This design was run with a modified .lib file in place of the original IHP SG13G2 PDK's. Gate delays, capacitances and power were changed (see the excerpt below), so these are not the results of the original IHP SG13G2. The PDK's .lef, .gds and wire RC files are unchanged.

`src/rtl/load_writeback_unit_pkg.sv`:
```
// Shared definitions for the load/writeback path: load encodings, FSM states
// and the alignment/legality rule for load commands.
package load_writeback_unit_pkg;

  localparam int XLEN = 32;

  localparam logic [2:0] F3_LB  = 3'b000;
  localparam logic [2:0] F3_LH  = 3'b001;
  localparam logic [2:0] F3_LW  = 3'b010;
  localparam logic [2:0] F3_LBU = 3'b100;
  localparam logic [2:0] F3_LHU = 3'b101;

  localparam logic [1:0] S_IDLE = 2'd0;
  localparam logic [1:0] S_REQ  = 2'd1;
  localparam logic [1:0] S_WB   = 2'd2;

  // A load is legal when funct3 is a known encoding and the address is
  // naturally aligned for its access size.
  function automatic logic load_legal(input logic [2:0] f3, input logic [1:0] off);
    logic ok;
    ok = 1'b0;
    case (f3)
      F3_LB, F3_LBU: ok = 1'b1;
      F3_LH, F3_LHU: ok = ~off[0];
      F3_LW:         ok = (off == 2'b00);
      default:       ok = 1'b0;
    endcase
    return ok;
  endfunction

endpackage

```
`src/rtl/load_writeback_unit_load_extract.sv`:
```
// Combinational byte/halfword/word select with sign or zero extension,
// shared by the load writeback and store/forwarding paths.
module load_extract
  import load_writeback_unit_pkg::*;
(
  input  logic [2:0]      funct3,
  input  logic [1:0]      offset,
  input  logic [XLEN-1:0] word,
  output logic [XLEN-1:0] result
);

  logic [7:0]  byte_sel;
  logic [15:0] half_sel;

  always_comb begin
    byte_sel = word[7:0];
    case (offset)
      2'd0: byte_sel = word[7:0];
      2'd1: byte_sel = word[15:8];
      2'd2: byte_sel = word[23:16];
      2'd3: byte_sel = word[31:24];
      default: byte_sel = word[7:0];
    endcase
    half_sel = offset[1] ? word[31:16] : word[15:0];
  end

  always_comb begin
    result = '0;
    case (funct3)
      F3_LB:   result = {{24{byte_sel[7]}}, byte_sel};
      F3_LH:   result = {{16{half_sel[15]}}, half_sel};
      F3_LW:   result = word;
      F3_LBU:  result = {24'd0, byte_sel};
      F3_LHU:  result = {16'd0, half_sel};
      default: result = '0;
    endcase
  end

endmodule

```
`src/rtl/load_writeback_unit.sv`:
```
// Multi-cycle load stage: issues a word read over req/ack, extends the
// addressed data and writes it to the register file for one cycle.
module load_writeback_unit
  import load_writeback_unit_pkg::*;
#(
  parameter int TIMEOUT_CYCLES = 16,
  parameter int CNT_W          = 5
) (
  input  logic            clk,
  input  logic            reset,
  input  logic            start,
  input  logic [2:0]      funct3,
  input  logic [XLEN-1:0] addr,
  input  logic [4:0]      rd,
  output logic            busy,
  output logic            done,
  output logic            err,
  output logic            mem_req,
  output logic [XLEN-1:0] mem_addr,
  input  logic            mem_ack,
  input  logic [XLEN-1:0] mem_rdata,
  output logic            write_enable,
  output logic [4:0]      write_addr,
  output logic [XLEN-1:0] write_data
);

  localparam logic [CNT_W-1:0] CNT_LAST = CNT_W'(TIMEOUT_CYCLES - 1);

  logic [1:0]       state;
  logic [CNT_W-1:0] cnt;
  logic [2:0]       f3_q;
  logic [1:0]       off_q;
  logic [4:0]       rd_q;
  logic [XLEN-1:0]  ext_data;

  load_extract u_extract (
    .funct3 (f3_q),
    .offset (off_q),
    .word   (mem_rdata),
    .result (ext_data)
  );

  // Memory handshake: mem_req stays high from acceptance until the cycle
  // mem_ack is sampled or the timeout count is exhausted.
  always_ff @(posedge clk or posedge reset) begin
    if (reset) begin
      state        <= S_IDLE;
      cnt          <= '0;
      f3_q         <= '0;
      off_q        <= '0;
      rd_q         <= '0;
      busy         <= 1'b0;
      done         <= 1'b0;
      err          <= 1'b0;
      mem_req      <= 1'b0;
      mem_addr     <= '0;
      write_enable <= 1'b0;
      write_addr   <= '0;
      write_data   <= '0;
    end else begin
      done         <= 1'b0;
      err          <= 1'b0;
      write_enable <= 1'b0;
      case (state)
        S_IDLE: begin
          if (start) begin
            if (load_legal(funct3, addr[1:0])) begin
              f3_q     <= funct3;
              off_q    <= addr[1:0];
              rd_q     <= rd;
              mem_addr <= {addr[XLEN-1:2], 2'b00};
              mem_req  <= 1'b1;
              busy     <= 1'b1;
              cnt      <= '0;
              state    <= S_REQ;
            end else begin
              err <= 1'b1;
            end
          end
        end
        S_REQ: begin
          if (mem_ack) begin
            mem_req <= 1'b0;
            done    <= 1'b1;
            // x0 is hardwired: skip the strobe and keep the last write values.
            if (rd_q != 5'd0) begin
              write_enable <= 1'b1;
              write_addr   <= rd_q;
              write_data   <= ext_data;
            end
            state <= S_WB;
          end else if (cnt == CNT_LAST) begin
            mem_req <= 1'b0;
            err     <= 1'b1;
            busy    <= 1'b0;
            state   <= S_IDLE;
          end else begin
            cnt <= cnt + 1'b1;
          end
        end
        S_WB: begin
          busy  <= 1'b0;
          state <= S_IDLE;
        end
        default: begin
          busy    <= 1'b0;
          mem_req <= 1'b0;
          state   <= S_IDLE;
        end
      endcase
    end
  end

endmodule

```
`config.mk`:
```
export PLATFORM = ihp-sg13g2
export DESIGN_NAME = load_writeback_unit
export DESIGN_NICKNAME = d
export VERILOG_FILES = /design/src/rtl/load_writeback_unit_pkg.sv /design/src/rtl/load_writeback_unit_load_extract.sv /design/src/rtl/load_writeback_unit.sv
export SDC_FILE = /design/constraint.sdc
export NUM_CORES = 1
export LEC_CHECK = 0
export BUFFER_PORTS_ARGS = -buffer_cell sg13g2_buf_2
export CORE_ASPECT_RATIO = 0.8
export CORE_MARGIN = 18
export CORE_UTILIZATION = 46
export DETAILED_ROUTE_END_ITERATION = 10
export LIB_FILES = /design/modified/sg13g2_stdcell_typ_1p20V_25C.lib
export PLACE_DENSITY = 0.77
export SLEW_MARGIN = 0
export SYNTH_ARGS = -nofsm -noshare
export SYNTH_HDL_FRONTEND = slang
export SYNTH_HIERARCHICAL = 1
export SYNTH_SLANG_ARGS = --single-unit
```
`constraint.sdc`:
```
create_clock -name clk -period 2 [get_ports clk]
set_input_delay 0.3 -clock clk [delete_from_list [all_inputs] [get_ports clk]]
set_output_delay 0.3 -clock clk [all_outputs]
set_load 0.005 [all_outputs]
```
`ihp-sg13g2_excerpts/config.mk`:
```
# Some lines of ihp-sg13g2/config.mk
# A value set with ?= is a default, which the design's own settings replace.
export DONT_USE_CELLS += \
sg13g2_lgcp_1 \
sg13g2_sighold \
sg13g2_slgcp_1 \
sg13g2_dfrbp_2
export CORE_MARGIN ?= 17.5
export PLACE_DENSITY ?= 0.65
export MIN_ROUTING_LAYER    ?= Metal2
export MAX_ROUTING_LAYER    ?= Metal5
```
`ihp-sg13g2_excerpts/tech.lef`:
```
# Some lines of ihp-sg13g2/lef/sg13g2_tech.lef
LAYER Metal1
  TYPE ROUTING ;
  DIRECTION HORIZONTAL ;
  PITCH 0.42 ;
  WIDTH 0.16 ;
END Metal1
LAYER Metal2
  TYPE ROUTING ;
  DIRECTION VERTICAL ;
  PITCH 0.48 ;
  WIDTH 0.20 ;
END Metal2
LAYER Metal3
  TYPE ROUTING ;
  DIRECTION HORIZONTAL ;
  PITCH 0.42 ;
  WIDTH 0.20 ;
END Metal3
LAYER Metal4
  TYPE ROUTING ;
  DIRECTION VERTICAL ;
  PITCH 0.48 ;
  WIDTH 0.20 ;
END Metal4
LAYER Metal5
  TYPE ROUTING ;
  DIRECTION HORIZONTAL ;
  PITCH 0.42 ;
  WIDTH 0.20 ;
END Metal5
# Some lines of ihp-sg13g2/lef/sg13g2_stdcell.lef
SITE CoreSite
  CLASS CORE ;
  SIZE 0.48 BY 3.78 ;
END CoreSite
```
`ihp-sg13g2_excerpts/setRC.tcl`:
```
# Some lines of ihp-sg13g2/setRC.tcl
# Resistance in kohm and capacitance in pF, per um of wire. Final timing uses extracted values instead.
set_layer_rc -layer Metal2 -resistance 2.53519E-03 -capacitance 1.69121E-04
set_layer_rc -layer Metal3 -resistance 1.54329E-03 -capacitance 1.82832E-04
set_layer_rc -layer Metal4 -resistance 6.31424E-04 -capacitance 1.66454E-04
set_layer_rc -layer Metal5 -resistance 6.84051E-04 -capacitance 8.57431E-05
set_wire_rc -signal -resistance 2.07259E-03 -capacitance 1.73072E-04
set_wire_rc -clock -resistance 2.48603E-03 -capacitance 1.44812E-04
```
`ihp-sg13g2_excerpts/modified/cells.lib`:
```
/* Modified .lib (not the original IHP SG13G2 values) */
/* An excerpt, not the whole library; the values are the modified ones that the flow read. It holds,
   for a selection of cell families, the type with the most instances after synthesis of run 1. Some
   cells of the worst setup path after layout of run 1 are included. Delay tables are given for some
   arcs of that path, cut to the rows and columns near its slews and loads. Where several tables fit
   an arc's edges, the slowest sets its delay; tables that set no delay on this path are left out.
   Further tables are examples, with their first few index points only. Everything else is left out.
   */
/* /design/modified/sg13g2_stdcell_typ_1p20V_25C.lib (modified) */
library (sg13g2_stdcell_typ_1p20V_25C) {
  delay_model : table_lookup;
  capacitive_load_unit (1,pf);
  leakage_power_unit : "1pW";
  time_unit : "1ns";
  voltage_unit : "1V";
  input_threshold_pct_fall : 50;
  input_threshold_pct_rise : 50;
  nom_voltage : 1.2;
  output_threshold_pct_fall : 50;
  output_threshold_pct_rise : 50;
  slew_lower_threshold_pct_fall : 20;
  slew_lower_threshold_pct_rise : 20;
  slew_upper_threshold_pct_fall : 80;
  slew_upper_threshold_pct_rise : 80;
  power_lut_template (POWER_7x7ds1) {
    variable_1 : input_transition_time;
    variable_2 : total_output_net_capacitance;
  }
  lu_table_template (TIMING_DELAY_7x7ds1) {
    variable_1 : input_net_transition;
    variable_2 : total_output_net_capacitance;
  }
  power_lut_template (passive_POWER_7x1ds1) {
    variable_1 : input_transition_time;
  }
  cell (sg13g2_a22oi_1) {
    area : 10.8486;
    cell_leakage_power : 333.276;
    pin (Y) {
      direction : "output";
      function : "!((A1*A2)+(B1*B2))";
      timing () {
        related_pin : "A1";
        timing_sense : negative_unate;
        timing_type : combinational;
        cell_rise (TIMING_DELAY_7x7ds1) {
          index_1 ("0.0186, 0.0966");
          index_2 ("0.001, 0.0234, 0.039");
          values ( \
            "0.0713794, 0.244926, 0.363978", \
            "0.108277, 0.28889, 0.408434" \
          );
        }
      }
    }
    pin (A1) {
      direction : "input";
      capacitance : 0.0033519;
    }
    pin (A2) {
      direction : "input";
      capacitance : 0.00334335;
    }
    pin (B1) {
      direction : "input";
      capacitance : 0.0032809;
    }
    pin (B2) {
      direction : "input";
      capacitance : 0.00325662;
    }
  }
  cell (sg13g2_and2_1) {
    area : 9.072;
    cell_leakage_power : 367.419;
    pin (X) {
      direction : "output";
      function : "(A*B)";
      timing () {
        related_pin : "A";
        timing_sense : positive_unate;
        timing_type : combinational;
        cell_rise (TIMING_DELAY_7x7ds1) {
          index_1 ("0.0186, 0.0966");
          index_2 ("0.001, 0.0234");
          values ( \
            "0.0808829, 0.1648", \
            "0.120154, 0.205259" \
          );
        }
      }
    }
    pin (A) {
      direction : "input";
      capacitance : 0.00264426;
    }
    pin (B) {
      direction : "input";
      capacitance : 0.00263756;
    }
  }
  cell (sg13g2_buf_1) {
    area : 7.2576;
    pin (X) {
      direction : "output";
      function : "A";
      timing () {
        related_pin : "A";
        timing_sense : positive_unate;
        timing_type : combinational;
        cell_rise (TIMING_DELAY_7x7ds1) {
          index_1 ("0.0966, 0.174");
          index_2 ("0.001, 0.0234, 0.039, 0.0648");
          values ( \
            "0.0995692, 0.179074, 0.23145, 0.317628", \
            "0.124546, 0.204935, 0.257212, 0.343535" \
          );
        }
      }
    }
    pin (A) {
      direction : "input";
      capacitance : 0.00169754;
    }
  }
  cell (sg13g2_buf_8) {
    area : 23.5872;
    cell_leakage_power : 990.547;
    pin (X) {
      direction : "output";
      function : "A";
    }
    pin (A) {
      direction : "input";
      capacitance : 0.00642433;
    }
  }
  cell (sg13g2_dfrbpq_1) {
    area : 48.9888;
    cell_leakage_power : 954.665;
    pin (Q) {
      direction : "output";
      function : "IQ";
      timing () {
        related_pin : "CLK";
        timing_sense : non_unate;
        timing_type : rising_edge;
        cell_rise (TIMING_DELAY_7x7ds1) {
          index_1 ("0.0186, 0.0966");
          index_2 ("0.001, 0.0234, 0.039, 0.0648");
          values ( \
            "0.184448, 0.261436, 0.312549, 0.397356", \
            "0.228782, 0.306448, 0.357698, 0.442082" \
          );
        }
      }
    }
    pin (CLK) {
      direction : "input";
      capacitance : 0.00243732;
      internal_power () {
        rise_power (passive_POWER_7x1ds1) {
          index_1 ("0.0186, 0.0966");
          values ( \
            "0.00718042, 0.00692933" \
          );
        }
      }
    }
    pin (D) {
      direction : "input";
      capacitance : 0.00124927;
    }
    pin (RESET_B) {
      direction : "input";
      capacitance : 0.00447626;
    }
    ff (IQ,IQN) {
      clear : "RESET_B'";
      clocked_on : "CLK";
      next_state : "D";
    }
  }
  cell (sg13g2_inv_1) {
    area : 5.4432;
    cell_leakage_power : 149.318;
    pin (Y) {
      direction : "output";
      function : "!(A)";
      timing () {
        related_pin : "A";
        timing_sense : negative_unate;
        timing_type : combinational;
        cell_rise (TIMING_DELAY_7x7ds1) {
          index_1 ("0.0186, 0.0966");
          index_2 ("0.001, 0.0234");
          values ( \
            "0.0211816, 0.0874438", \
            "0.0410284, 0.1312" \
          );
        }
      }
    }
    pin (A) {
      direction : "input";
      capacitance : 0.0028101;
    }
  }
  cell (sg13g2_mux2_1) {
    area : 18.144;
    cell_leakage_power : 608.457;
    pin (X) {
      direction : "output";
      function : "(!S*A0)+(S*A1)";
      timing () {
        related_pin : "S";
        timing_sense : negative_unate;
        timing_type : combinational;
        when : "(A0 * !A1)";
        cell_fall (TIMING_DELAY_7x7ds1) {
          index_1 ("0.0966, 0.174, 0.3294");
          index_2 ("0.001, 0.0234");
          values ( \
            "0.330225, 0.456954", \
            "0.371071, 0.497574", \
            "0.429661, 0.556345" \
          );
        }
      }
      internal_power () {
        related_pin : "S";
        rise_power (POWER_7x7ds1) {
          index_1 ("0.0186, 0.0966");
          index_2 ("0.001, 0.0234");
          values ( \
            "0.0102568, 0.0106868", \
            "0.0101535, 0.0105618" \
          );
        }
      }
    }
    pin (A0) {
      direction : "input";
      capacitance : 0.00214102;
    }
    pin (A1) {
      direction : "input";
      capacitance : 0.00222115;
    }
    pin (S) {
      direction : "input";
      capacitance : 0.00388874;
    }
  }
  cell (sg13g2_nand2_1) {
    area : 7.2576;
    cell_leakage_power : 109.682;
    pin (Y) {
      direction : "output";
      function : "!(A*B)";
      timing () {
        related_pin : "A";
        timing_sense : negative_unate;
        timing_type : combinational;
        cell_rise (TIMING_DELAY_7x7ds1) {
          index_1 ("0.0186, 0.0966, 0.174");
          index_2 ("0.001, 0.0234");
          values ( \
            "0.0233995, 0.0894661", \
            "0.0450168, 0.133398", \
            "0.0558047, 0.168207" \
          );
        }
      }
    }
    pin (A) {
      direction : "input";
      capacitance : 0.00297251;
    }
    pin (B) {
      direction : "input";
      capacitance : 0.00306746;
    }
  }
  cell (sg13g2_nor2_1) {
    area : 7.2576;
    cell_leakage_power : 129.361;
    pin (Y) {
      direction : "output";
      function : "!(A+B)";
    }
    pin (A) {
      direction : "input";
      capacitance : 0.00252376;
    }
    pin (B) {
      direction : "input";
      capacitance : 0.00242282;
    }
  }
  cell (sg13g2_nor2b_1) {
    area : 9.072;
    pin (Y) {
      direction : "output";
      function : "!(A+!B_N)";
      timing () {
        related_pin : "A";
        timing_sense : negative_unate;
        timing_type : combinational;
        cell_rise (TIMING_DELAY_7x7ds1) {
          index_1 ("0.0966, 0.174");
          index_2 ("0.001, 0.0234");
          values ( \
            "0.063497, 0.221662", \
            "0.0769718, 0.258114" \
          );
        }
      }
    }
    pin (A) {
      direction : "input";
      capacitance : 0.00242649;
    }
    pin (B_N) {
      direction : "input";
      capacitance : 0.00188072;
    }
  }
  cell (sg13g2_o21ai_1) {
    area : 9.072;
    cell_leakage_power : 183.628;
    pin (Y) {
      direction : "output";
      function : "!((A1+A2)*B1)";
      timing () {
        related_pin : "B1";
        timing_sense : negative_unate;
        timing_type : combinational;
        when : "(!A1 * A2)";
        cell_fall (TIMING_DELAY_7x7ds1) {
          index_1 ("0.174, 0.3294");
          index_2 ("0.001, 0.0234");
          values ( \
            "0.105382, 0.335732", \
            "0.129249, 0.423693" \
          );
        }
      }
      internal_power () {
        related_pin : "B1";
        rise_power (POWER_7x7ds1) {
          index_1 ("0.0186, 0.0966");
          index_2 ("0.001, 0.0234, 0.039");
          values ( \
            "0.00112199, 0.00146223, 0.00145718", \
            "0.00102038, 0.00130586, 0.00133168" \
          );
        }
      }
    }
    pin (A1) {
      direction : "input";
      capacitance : 0.00293325;
    }
    pin (A2) {
      direction : "input";
      capacitance : 0.00290632;
    }
    pin (B1) {
      direction : "input";
      capacitance : 0.00279238;
    }
  }
  cell (sg13g2_or4_1) {
    area : 14.5152;
    cell_leakage_power : 215.95;
    pin (X) {
      direction : "output";
      function : "(A+B+C+D)";
      timing () {
        related_pin : "C";
        timing_sense : positive_unate;
        timing_type : combinational;
        cell_rise (TIMING_DELAY_7x7ds1) {
          index_1 ("0.0186, 0.0966, 0.174");
          index_2 ("0.001, 0.0234, 0.039");
          values ( \
            "0.107462, 0.221423, 0.295661", \
            "0.174707, 0.289848, 0.364118", \
            "0.21922, 0.336529, 0.410684" \
          );
        }
      }
    }
    pin (A) {
      direction : "input";
      capacitance : 0.00217379;
    }
    pin (B) {
      direction : "input";
      capacitance : 0.00209761;
    }
    pin (C) {
      direction : "input";
      capacitance : 0.00207009;
    }
    pin (D) {
      direction : "input";
      capacitance : 0.00200112;
    }
  }
  cell (sg13g2_tielo) {
    area : 7.2576;
    cell_leakage_power : 115.696;
    pin (L_LO) {
      direction : "output";
      function : "0";
    }
  }
}
```
The following results are with the modified .lib, not the original.
# == Word level (Yosys, flattened, before mapping) ==
# Index checks and enable logic that the tools add are counted.
# Widths: inputs -> output; s select.
# word_totals
latch_bits,0
memories,0
ff_bits,89
mem_bits_ro,0
out_inout_bits,74
ramBits,0
# classes
multipliers,0
mux,33
bitwise_logic,2
div,0
n_lt_le_gt_ge,0
n_shift,0
n_reduce_logical,15
n_eq_ne,20
addsub,1
# op_table
op,n
$pmux 32 s5,1
$pmux 8 s4,1
$mux 5,4
$mux 1,16
$mux 16,1
$eq 3x3->1 const B,4
$ne 2x2->1 const B,5
$pmux 5 s2,1
$reduce_and 3->1,3
$mux 2,4
$reduce_and 4->1,2
$eq 2x2->1 const B,3
$eq 3x1->1 const B,2
$eq 3x2->1 const B,2
$logic_not 2->1,3
$logic_not 3->1,2
$pmux 1 s3,2
$add 5x1->5 const B,1
$eq 5x4->1 const B,1
$reduce_and 5->1,1
$reduce_bool 5->1,1
$eq 2x1->1 const B,2
$pmux 1 s2,2
$pmux 2 s2,1
other kinds (4),6

# == Logic depth before layout (Yosys ltp) ==
# Gate-level depths: netlist of run 1.
# logic_depth
word_depth,8
mapped_depth,7
mapped_depth_nobuf,5

# == Modules after synthesis ==
# Netlist of run 1, hierarchy kept.
# modules_own_cells
mod,instances,cells_per_inst,area_each_um2,seq_area_each_um2
load_writeback_unit,1,230,6437.5,4360.0
load_extract,1,106,1017.3,0.0

# == Worst setup path after synthesis of run 1 ==
# OpenSTA, ideal clock, no wires.
# synth_timing
path_type,input to register
start,input port funct3[0]
end,register off_q[1]
setup_slack_ns,0.515
arrival_time_ns,1.330
n_path_buf,1
stages,5
path_cell_list,nor4_2 > o21ai_1 > nor2_2 > buf_8 > mux2_1
# synth_via
elab_chain_cells,6
elab_cells_between_ends,11
cone_classes,eq/ne: 4; mux: 3; reduce/logical: 4
# synth_rtl
element,line_no,text
from (decl),load_writeback_unit.sv:12,"input logic [2:0] funct3,"
$eq 3x1->1 (tied with other cells),load_writeback_unit_pkg.sv:22,case (f3)
$reduce_or 2->1,load_writeback_unit_pkg.sv:22,
$pmux 1 s3 *,load_writeback_unit_pkg.sv:22,
$mux 1 *,load_writeback_unit.sv:66,if (start) begin
$mux 1 *,load_writeback_unit.sv:64,case (state)
$reduce_and 3->1 (no line) *,-,
to (signal assigned),load_writeback_unit.sv:69,off_q <= addr[1:0];
to (decl),load_writeback_unit.sv:32,logic [1:0] off_q;
# Mark *: on every way between the ends. The rest lies on a longest branch, timed or not. The select of a mux whose other input is x is not followed.
# A chain may end at the register's enable or synchronous reset.

# == Final worst setup path of run 1 ==
# layout_timing
start,register off_q[1]
end,register write_data[21]
# layout_via
elab_chain_cells,3
elab_cells_between_ends,7
cone_classes,eq/ne: 3; mux: 3; reduce/logical: 1
# layout_rtl
element,line_no,text
$eq 2x2->1 (tied with other cells),load_writeback_unit_load_extract.sv:17,case (offset)
$pmux 8 s4,load_writeback_unit_load_extract.sv:17,
$pmux 32 s5 *,load_writeback_unit_load_extract.sv:29,case (funct3)
named net ext_data[21],load_writeback_unit.sv:34,logic [XLEN-1:0] ext_data;
to (signal assigned),load_writeback_unit.sv:89,write_data <= ext_data;
to (decl),load_writeback_unit.sv:24,output logic [XLEN-1:0] write_data
# The timed path passes the listed nets; every way through them passes the cells marked *.

# == The excerpt's cells in the synthesized netlist of run 1 ==
# synth_cell_usage
cell_type,n,area_um2
dfrbpq_1,89,4360.0
mux2_1,85,1542.2
o21ai_1,36,326.6
inv_1,33,179.6
a22oi_1,16,173.6
nand2_1,13,94.3
buf_8,8,188.7
nor2_1,8,58.1
nor2b_1,7,63.5
buf_1,5,36.3
and2_1,4,36.3
or4_1,1,14.5
tielo,1,7.3
other types (17),30,373.8
total,336,7454.8

# == Worst setup path after layout of run 1, arc by arc ==
# Extracted parasitics: loads include the wires, and delays are computed at the effective capacitance, not at the whole load.
# layout_launch
path_type,register to register
launch_clock_arrival_ns,0.3072
# layout_arcs
cell_type,arc,edges,input_wire_delay_ns,in_slew_ns,load_pF,cell_delay_ns
dfrbpq_1,CLK to Q,rise to rise,0.0000,0.0321,0.0372,0.3142
mux2_1,S to X,rise to fall,0.0007,0.1841,0.0099,0.4253
nor2b_1,A to Y,fall to rise,0.0001,0.1031,0.0028,0.0778
or4_1,C to X,rise to rise,0.0000,0.0631,0.0166,0.2253
buf_1,A to X,rise to rise,0.0002,0.1332,0.0384,0.2411
o21ai_1,B1 to Y,rise to fall,0.0008,0.1942,0.0056,0.1574
mux2_1,A1 to X,fall to fall,0.0001,0.1202,0.0033,0.2763
# layout_capture
arrival_time_ns,2.0264
t_required_ns,2.1638
setup_slack_ns,0.1374

The following results are with the modified .lib, not the original.
==> flow_metrics.py, run 1 <==
metrics = {
    "status": {
        "outcome": "complete, but fails checks",
        "violations": "max-fanout violations",
    },
    "floorplanning": {
        "fp.dieW_um": 178.3,
        "start_util": 0.4787,
        "fp-row-count": 29,
        "taps": 0,
        "io_pins": 150,
        "die_area_sq_um": 26730,
        "coreArea_sq_um": 15570,
        "dieHeight_um": 149.9,
    },
    "cts": {
        "cts-resized-gates": 0,
        "clockBufferDepth": 2,
        "htree_levels": 4,
        "numCtsBuffers": 17,
        "clkSinkCount": 89,
        "clock_latency_ps": 320,
        "cts_tree": "done",
        "clk_pin_slew_ps": 30,
        "cts_hold_buf": 0,
        "ctsRootBufferMaster": "buf_8",
        "post-cts-setup-buffers": 0,
    },
    "place": {
        "io_buffers": 147,
        "gp_congestion": 0.5019,
        "place_hpwl_um": 12880,
        "dp_cells": 507,
    },
    "finish": {
        "layout-drive-gt1-share": 0.3277,
        "regArea_sq_um": 4360,
        "n_fill_cell": 779,
        "antenna_cells": 0,
        "syn_to_final_growth_pct": 28.84,
        "final_util": 0.6167,
        "multi_input_area_sq_um": 2609,
        "fin_cells": 531,
        "nNetsFinal": 602,
    },
    "timing": {
        "max_clock_freq_mhz": 536.9,
        "setup_viol": 0,
        "skew_ps": 9.393,
        "final.setup.tns_ps": 0,
        "timing.final.crit_share": 0.9313,
        "slew-limit-headroom": 0.8491,
        "fin_crit_ps": 1863,
        "tightest_slew_ps": 378.4,
        "hold_violations": 0,
        "drv_fanout": 1,
        "rsz0062_at_grt": "no",
        "maxSlewViolCount": 0,
    },
    "detailed_routing": {
        "wl_metal4_um": 308,
        "metal2Wirelength_um": 8301,
        "vias": 3083,
        "ant_nets": 0,
        "routed_wl_um": 15840,
        "drt_iter0_markers": 173,
        "metal3_wirelength_um": 7227,
        "drt_pass1_iterations": 4,
        "drc": 0,
        "wl_per_cell_um": 29.83,
        "drt-vias-per-instance": 5.806,
    },
    "power_and_ir_drop": {
        "p_seq_frac": 0.467,
        "ir_drop_uv": 3401,
        "p_leak_nw": 867.1,
        "switching_share": 0.2474,
        "pwr-share-comb": 0.251,
        "p_per_area_nw_per_um2": 516.9,
        "p_int_mw": 3.736,
        "switchingPower_mw": 1.228,
        "power_frac_clock": 0.282,
        "p_total_mw": 4.965,
    },
    "job": {
        "drv_cap": 0,
    },
    "setup_path": {
        "end_kind": "flop",
        "arrival_ps": 2030,
        "rr_worst_depth": 6,
        "crit_type": "reg2reg",
        "crit_fanout": 8,
        "startpoint_type": "flop",
        "required_ps": 2160,
    },
    "synth": {
        "synth.cell_area_sq_um": 7455,
        "syn-instance-count": 336,
        "synth-warning-count": 4,
        "seq_area_frac_synth": 0.5849,
        "syn_avg_cell_area_sq_um": 22.19,
        "synth_area_leaders": "dfrbpq_1, mux2_1, o21ai_1",
        "synth_seq_cells": 89,
        "synth_top_area_frac": 0.5849,
        "synth_area_leader_cell": "dfrbpq_1",
        "yosysUniqueCellTypes": 30,
    },
    "min_path": {
        "hp-class": "in2reg",
        "min_path_cells": 2,
    },
    "grt": {
        "grt_max_degree": 17,
        "grt_pass1_vias": 3272,
        "grt_pass1_wl_um": 23410,
        "track_usage": 0.07923,
        "antenna_found_initial": 0,
        "grt_overflow": 0,
    },
}
cells in the final DEF (no fill, tap or decap), types with 7 or more instances in the layout:
master,n
dfrbpq_1,89
o21ai_1,36
mux2_1,85
buf_16,16
inv_1,40
buf_2,152
nand2_1,13
nor2_1,8
buf_1,38
nor2b_1,7
a22oi_1,16
metal layers:
metal | global-route usage | up-vias | part of all wire
Metal1 | - | 1619 | -
Metal2 | 0.1956 | 1405 | 0.52
Metal3 | 0.1288 | 59 | 0.46
Metal4 | 0 | 0 | 0.019
Metal5 | 0 | - | 0
state kept, by name (all words and copies together) (netlist names):
| register | cells |
|---|---|
| err | 1 |
| write_enable | 1 |
| rd_q | 5 |
| state | 2 |
| mem_addr | 30 |
| off_q | 2 |
| done | 1 |
| write_data | 32 |
| write_addr | 5 |
| f3_q | 3 |
| mem_req | 1 |
| busy | 1 |
| cnt | 5 |
area by class of cell:
| type | count | area share |
|---|---|---|
| clock buffer | 17 | 0.07801 |
| clock inverter | 7 | 0.003967 |
| multi-input combinational | 193 | 0.2716 |
| tie | 2 | 0.001511 |
| sequential | 89 | 0.4539 |
| timing repair buffer | 190 | 0.1723 |
| inverter | 33 | 0.01870 |
logic make-up (layout without fill, tap and decap cells):
family,after synthesis,count (layout),synth area share
compound gates,57,57,0.07586
flops,89,89,0.5849
simple gates,50,50,0.06206
buf+inv,53,247,0.06425
mux,86,86,0.2120
other cells,1,2,0.0009736
critical path, cell delays in order (launching register included):
cell and delay, ps:
dfrbpq_1 310, mux2_1 430, nor2b_1 80, or4_1 230, buf_1 240, o21ai_1 160, mux2_1 280
cell usage after synthesis, drive strengths merged:
cell,count
or4,1
nor3,2
a21oi,3
nor2,9
nand3,2
and2,4
mux2,85
dfrbpq,89
nand4,1
mux4,1
a21o,1
and3,2
o21ai,36
nor2b,7
inv,33
a22oi,16
nand2b,3
nand2,13
a221oi,1
buf,20
tielo,1
nor4,5
nand3b,1
per-stage QoR:
stage | hold WS (ps) | instance area (sq um) | setup slack, ps
finish | 239.3 | 9605 | 137.4
global route | 237.4 | 9605 | 22.62
CTS | 229.1 | 9605 | 173.2
detailed placement | 326.2 | 8818 | 159.3
global placement | 318.3 | 8818 | 249.7
floorplan | 303.6 | 7463 | 9.695
power by group through the flow:
stage | Clock, mW | Combinational, mW | Sequential (mW)
CTS | 1.43 | 1.27 | 2.33
global route | 1.49 | 1.38 | 2.38
global placement | 0 | 1.24 | 2.32
finish | 1.40 | 1.25 | 2.32
detailed placement | 0 | 1.26 | 2.33
floorplan | 0 | 0.719 | 2.29
path summary, 6_finish.rpt:
| check | start | to | slack [ps] |
|---|---|---|---|
| worst min register to register | cnt[4] | cnt[4] | 340 |
| worst max-delay path | off_q[1] | write_data[21] | 140 |
| worst min-delay path | mem_ack | state[1] | 240 |
| worst max register to register | off_q[1] | write_data[21] | 140 |
| max in group asynchronous | reset | write_data[9] | 1110 |
| min in group asynchronous | reset | mem_addr[25] | 320 |
No activity file was read; power rests on OpenSTA's default activity.
==> inputs of run 2 (changes only) <==
BUFFER_PORTS_ARGS = -buffer_cell sg13g2_buf_4   (was -buffer_cell sg13g2_buf_2)
The following results are with the modified .lib, not the original.
==> flow_metrics.py, run 2 (synthesis gave the netlist of run 1 again) <==
metrics = {
    "detailed_routing": {
        "ant_nets": 0,
        "drt_iter0_markers": 211,
        "wl_per_cell_um": 31.60,
        "drt-vias-per-instance": 5.857,
        "routed_wl_um": 16590,
        "vias": 3075,
        "drt_pass1_iterations": 4,
        "drc": 0,
    },
    "timing": {
        "maxSlewViolCount": 0,
        "fin_crit_ps": 1869,
        "timing.final.crit_share": 0.9344,
        "finalWorstSetupSlack_ps": 131.2,
        "slew-limit-headroom": 0.8430,
        "setup_viol": 0,
        "skew_ps": 4.339,
        "tightest_slew_ps": 393.6,
        "final.setup.tns_ps": 0,
        "hold_violations": 0,
        "rsz0062_at_grt": "no",
        "max_clock_freq_mhz": 535.1,
        "drv_fanout": 1,
    },
    "status": {
        "violations": "max-fanout violations",
        "outcome": "complete, but fails checks",
    },
    "setup_path": {
        "crit_type": "reg2reg",
        "crit_top_cell": "mux2_1",
        "arrival_ps": 2040,
        "crit_fanout": 8,
        "critPathBufInv": 1,
        "crit_start": "off_q[1]",
        "crit_cells": 6,
        "reg2reg_from": "off_q[1]",
        "critPathTopFamily": "multiplexers",
        "startpoint_type": "flop",
        "max_stage_delay_ps": 440,
        "end_kind": "flop",
        "slowest_stage": "mux2_1",
        "rr_worst_depth": 6,
        "required_ps": 2170,
        "r2r_slack_ps": 130,
        "crit_chain": "mux2_1 -> nor2_1 -> or4_1 -> buf_1 -> o21ai_1 -> mux2_1",
        "crit_end": "write_data[31]",
        "reg2reg_to": "write_data[31]",
    },
    "power_and_ir_drop": {
        "p_per_area_nw_per_um2": 502.0,
        "p_total_mw": 5.200,
        "p_leak_nw": 796.4,
        "ir_drop_uv": 5562,
    },
    "finish": {
        "finish.instance_area_sq_um": 10360,
        "top_register": "write_data",
        "fin_cells": 525,
        "layout-drive-gt1-share": 0.3276,
        "mostFrequentLayoutCells": "buf_4, dfrbpq_1, mux2_1, inv_1, o21ai_1",
        "largest_register_ff_count": 32,
        "n_fill_cell": 729,
        "syn_to_final_growth_pct": 38.94,
        "antenna_cells": 0,
        "reg.largest.list": "write_data (32), mem_addr (30)",
        "final_common_cell": "buf_4",
        "nNetsFinal": 596,
    },
    "floorplanning": {
        "start_util": 0.4787,
        "coreArea_sq_um": 15570,
        "fp-row-count": 29,
        "dieHeight_um": 149.9,
        "taps": 0,
        "io_pins": 150,
        "die_area_sq_um": 26730,
        "fp.dieW_um": 178.3,
    },
    "cts": {
        "post-cts-setup-buffers": 0,
        "cts_tree": "done",
        "clock_latency_ps": 320,
        "cts_hold_buf": 0,
        "htree_levels": 4,
        "clkSinkCount": 89,
        "clk_pin_slew_ps": 30,
        "clockBufferDepth": 2,
        "numCtsBuffers": 17,
        "ctsRootBufferMaster": "buf_8",
    },
    "place": {
        "gp_congestion": 0.5153,
        "place_area_sq_um": 9569,
        "dp_cells": 501,
        "place_hpwl_um": 13490,
        "io_buffers": 147,
        "place_ws_ps": 117.8,
    },
    "min_path": {
        "hp-class": "in2reg",
        "hold_path.startpoint": "mem_ack",
    },
    "grt": {
        "grt_max_degree": 17,
        "antenna_found_initial": 0,
        "grt_overflow": 0,
        "track_usage": 0.08450,
        "grt_pass1_vias": 3368,
        "grt_pass1_wl_um": 24750,
    },
    "job": {
        "drv_cap": 0,
    },
}
-- run 2: worst reg2reg max path: cells and delay by family (launching register included) --
family | cells | stage delay, ps
AO/OA/AOI/OAI | 1 | 170
buffers and inverters | 1 | 220
multiplexers | 2 | 720
AND/OR/NAND/NOR | 2 | 280
flip-flops | 1 | 330
-- run 2: how the worst min path moves through the flow --
stage	end	slack, ps	cells after the start
after floorplan	cnt[4]	300	2
after global placement	cnt[4]	320	2
after detailed placement	cnt[4]	330	2
after CTS	state[1]	190	2
after global routing	state[1]	180	2
final	state[1]	200	2
-- run 2: metal layers --
metal / vias up / GRT usage / routed length (um) / part of all wire
Metal1: 1610 / - / - / -
Metal2: 1417 / 0.2146 / 9047 / 0.55
Metal3: 48 / 0.1328 / 7361 / 0.44
Metal4: 0 / 0 / 181 / 0.011
Metal5: - / 0 / 0 / 0
-- run 2: per-stage QoR --
step / util / hold slack, ps
4_1_cts: 0.6650 / 185.9
6_report: 0.6651 / 196.0
2_1_floorplan: - / 303.6
5_1_grt: 0.6651 / 184.7
3_5_place_dp: 0.6144 / 326.1
3_3_place_gp: 0.6144 / 319.7
-- run 2: layout make-up --
class / instances / area [sq um] / share of cell area
clock buffers: 17 / 749.3 / 0.07234
clock inverters: 7 / 38.10 / 0.003678
inverters: 33 / 179.6 / 0.01734
multi-input cells: 193 / 2609 / 0.2519
flip-flops and latches: 89 / 4360 / 0.4209
tie cells: 2 / 14.52 / 0.001401
repair buffers: 184 / 2408 / 0.2324
-- run 2: timing repair --
action	CTS	global route
resized for setup	0	1
endpoints found under the hold margin	0	0
setup endpoints to repair	0	1
-- run 2: power breakdown --
part | internal (mW) | switching, mW | total [mW]
Clock | 0.929 | 0.486 | 1.42
Combinational | 0.892 | 0.548 | 1.44
Sequential | 2.10 | 0.240 | 2.34
==> inputs of run 3 (changes only) <==
CORE_UTILIZATION = 47   (was 46)
CTS_BUF_LIST = sg13g2_buf_8   (was not set)
PLACE_DENSITY = 0.79   (was 0.77)
The following results are with the modified .lib, not the original.
==> flow_metrics.py, run 3 (synthesis gave the netlist of run 1 again) <==
metrics = {
    "status": {
        "outcome": "complete, but fails checks",
        "violations": "max-fanout violations",
    },
    "detailed_routing": {
        "wl_per_cell_um": 30.36,
        "vias": 3094,
        "drt_pass1_iterations": 4,
        "drt_iter0_markers": 119,
        "routed_wl_um": 16120,
        "drt-vias-per-instance": 5.827,
        "drc": 0,
        "ant_nets": 0,
    },
    "grt": {
        "track_usage": 0.08451,
        "grt_pass1_wl_um": 24620,
        "grt_overflow": 0,
        "grt_max_degree": 17,
        "grt_pass1_vias": 3420,
        "antenna_found_initial": 0,
    },
    "setup_path": {
        "max_stage_delay_ps": 340,
        "critPathBufInv": 2,
        "rr_worst_depth": 7,
        "crit_fanout": 8,
        "startpoint_type": "flop",
        "crit_cells": 7,
        "end_kind": "flop",
        "arrival_ps": 1890,
        "slowest_stage": "mux2_1",
        "crit_chain": "mux2_1 -> nor2_1 -> or4_1 -> buf_2 -> buf_2 -> o21ai_1 -> mux2_1",
        "required_ps": 2090,
        "crit_type": "reg2reg",
        "critPathTopFamily": "multiplexers",
    },
    "place": {
        "io_buffers": 147,
        "dp_cells": 504,
        "gp_congestion": 0.5036,
        "place_hpwl_um": 13400,
    },
    "timing": {
        "skew_ps": 5.965,
        "hold_violations": 0,
        "slew-limit-headroom": 0.8388,
        "final.setup.tns_ps": 0,
        "drv_fanout": 1,
        "rsz0062_at_grt": "no",
        "tightest_slew_ps": 404.2,
        "setup_viol": 0,
        "max_clock_freq_mhz": 556.3,
        "timing.final.crit_share": 0.8988,
        "maxSlewViolCount": 0,
        "fin_crit_ps": 1798,
    },
    "floorplanning": {
        "coreArea_sq_um": 15360,
        "taps": 0,
        "dieHeight_um": 148.7,
        "fp-row-count": 29,
        "io_pins": 150,
        "die_area_sq_um": 26280,
        "start_util": 0.4852,
        "fp.dieW_um": 176.8,
    },
    "min_path": {
        "min_path_cells": 2,
        "hp-class": "in2reg",
    },
    "finish": {
        "syn_to_final_growth_pct": 34.92,
        "layout-drive-gt1-share": 0.3296,
        "nNetsFinal": 602,
        "largest_register_ff_count": 32,
        "fin_cells": 531,
        "final_common_cell": "buf_4",
        "top_register": "write_data",
        "n_fill_cell": 720,
        "mostFrequentLayoutCells": "buf_4, dfrbpq_1, mux2_1, inv_1, buf_1",
        "reg.largest.list": "write_data (32), mem_addr (30)",
        "antenna_cells": 0,
    },
    "power_and_ir_drop": {
        "ir_drop_uv": 10770,
        "p_leak_nw": 802.4,
        "p_total_mw": 4.674,
        "p_per_area_nw_per_um2": 464.7,
    },
    "cts": {
        "htree_levels": 4,
        "clk_pin_slew_ps": 40,
        "numCtsBuffers": 17,
        "clock_latency_ps": 250,
        "clockBufferDepth": 2,
        "cts_tree": "done",
        "clkSinkCount": 89,
        "cts_hold_buf": 0,
        "ctsRootBufferMaster": "buf_8",
    },
    "job": {
        "drv_cap": 0,
    },
}
run 3: stage by stage:
stage                     setup slack (ps)  hold slack (ps)  utilization  area, sq um
after floorplan                      9.695            303.6            -         7463
after global placement               199.6            319.7       0.6245         9595
after detailed placement             119.9            330.2       0.6245         9595
after CTS                            134.0            251.6       0.6530        10030
after global routing                 2.135            244.6       0.6547        10060
final                                202.5            268.0       0.6547        10060
run 3: area by class of cell:
class / count / area, sq um / share of cell area
multi-input combinational: 193 / 2609 / 0.2594
tie: 2 / 14.52 / 0.001443
clock buffer: 17 / 401.0 / 0.03986
clock inverter: 7 / 38.10 / 0.003788
inverter: 33 / 179.6 / 0.01786
timing repair buffer: 190 / 2457 / 0.2442
sequential: 89 / 4360 / 0.4334
run 3: report_power, final:
| part | internal, mW | switching, mW |
|---|---|---|
| Sequential | 2.10 | 0.221 |
| Clock | 0.485 | 0.407 |
| Combinational | 0.901 | 0.558 |
run 3: what timing repair did:
action	CTS	global route
resized for setup	0	1
setup buffers	0	3
setup endpoints to repair	0	11
run 3: path summary, 6_finish.rpt:
check | start | endpoint | slack, ps
worst max-delay path | off_q[1] | write_data[16] | 200
min in group asynchronous | reset | mem_addr[8] | 420
worst min-delay path | mem_ack | state[1] | 270
max in group asynchronous | reset | mem_addr[18] | 940
worst min register to register | cnt[4] | cnt[4] | 340
worst max register to register | off_q[1] | write_data[16] | 200
run 3: layer usage:
metal,wire (um),global-route usage,part of all wire,vias to the layer above
Metal5,0,0,0,-
Metal4,339,0.0001747,0.021,0
Metal3,7406,0.1385,0.46,50
Metal2,8373,0.2074,0.52,1417
Metal1,-,-,-,1627
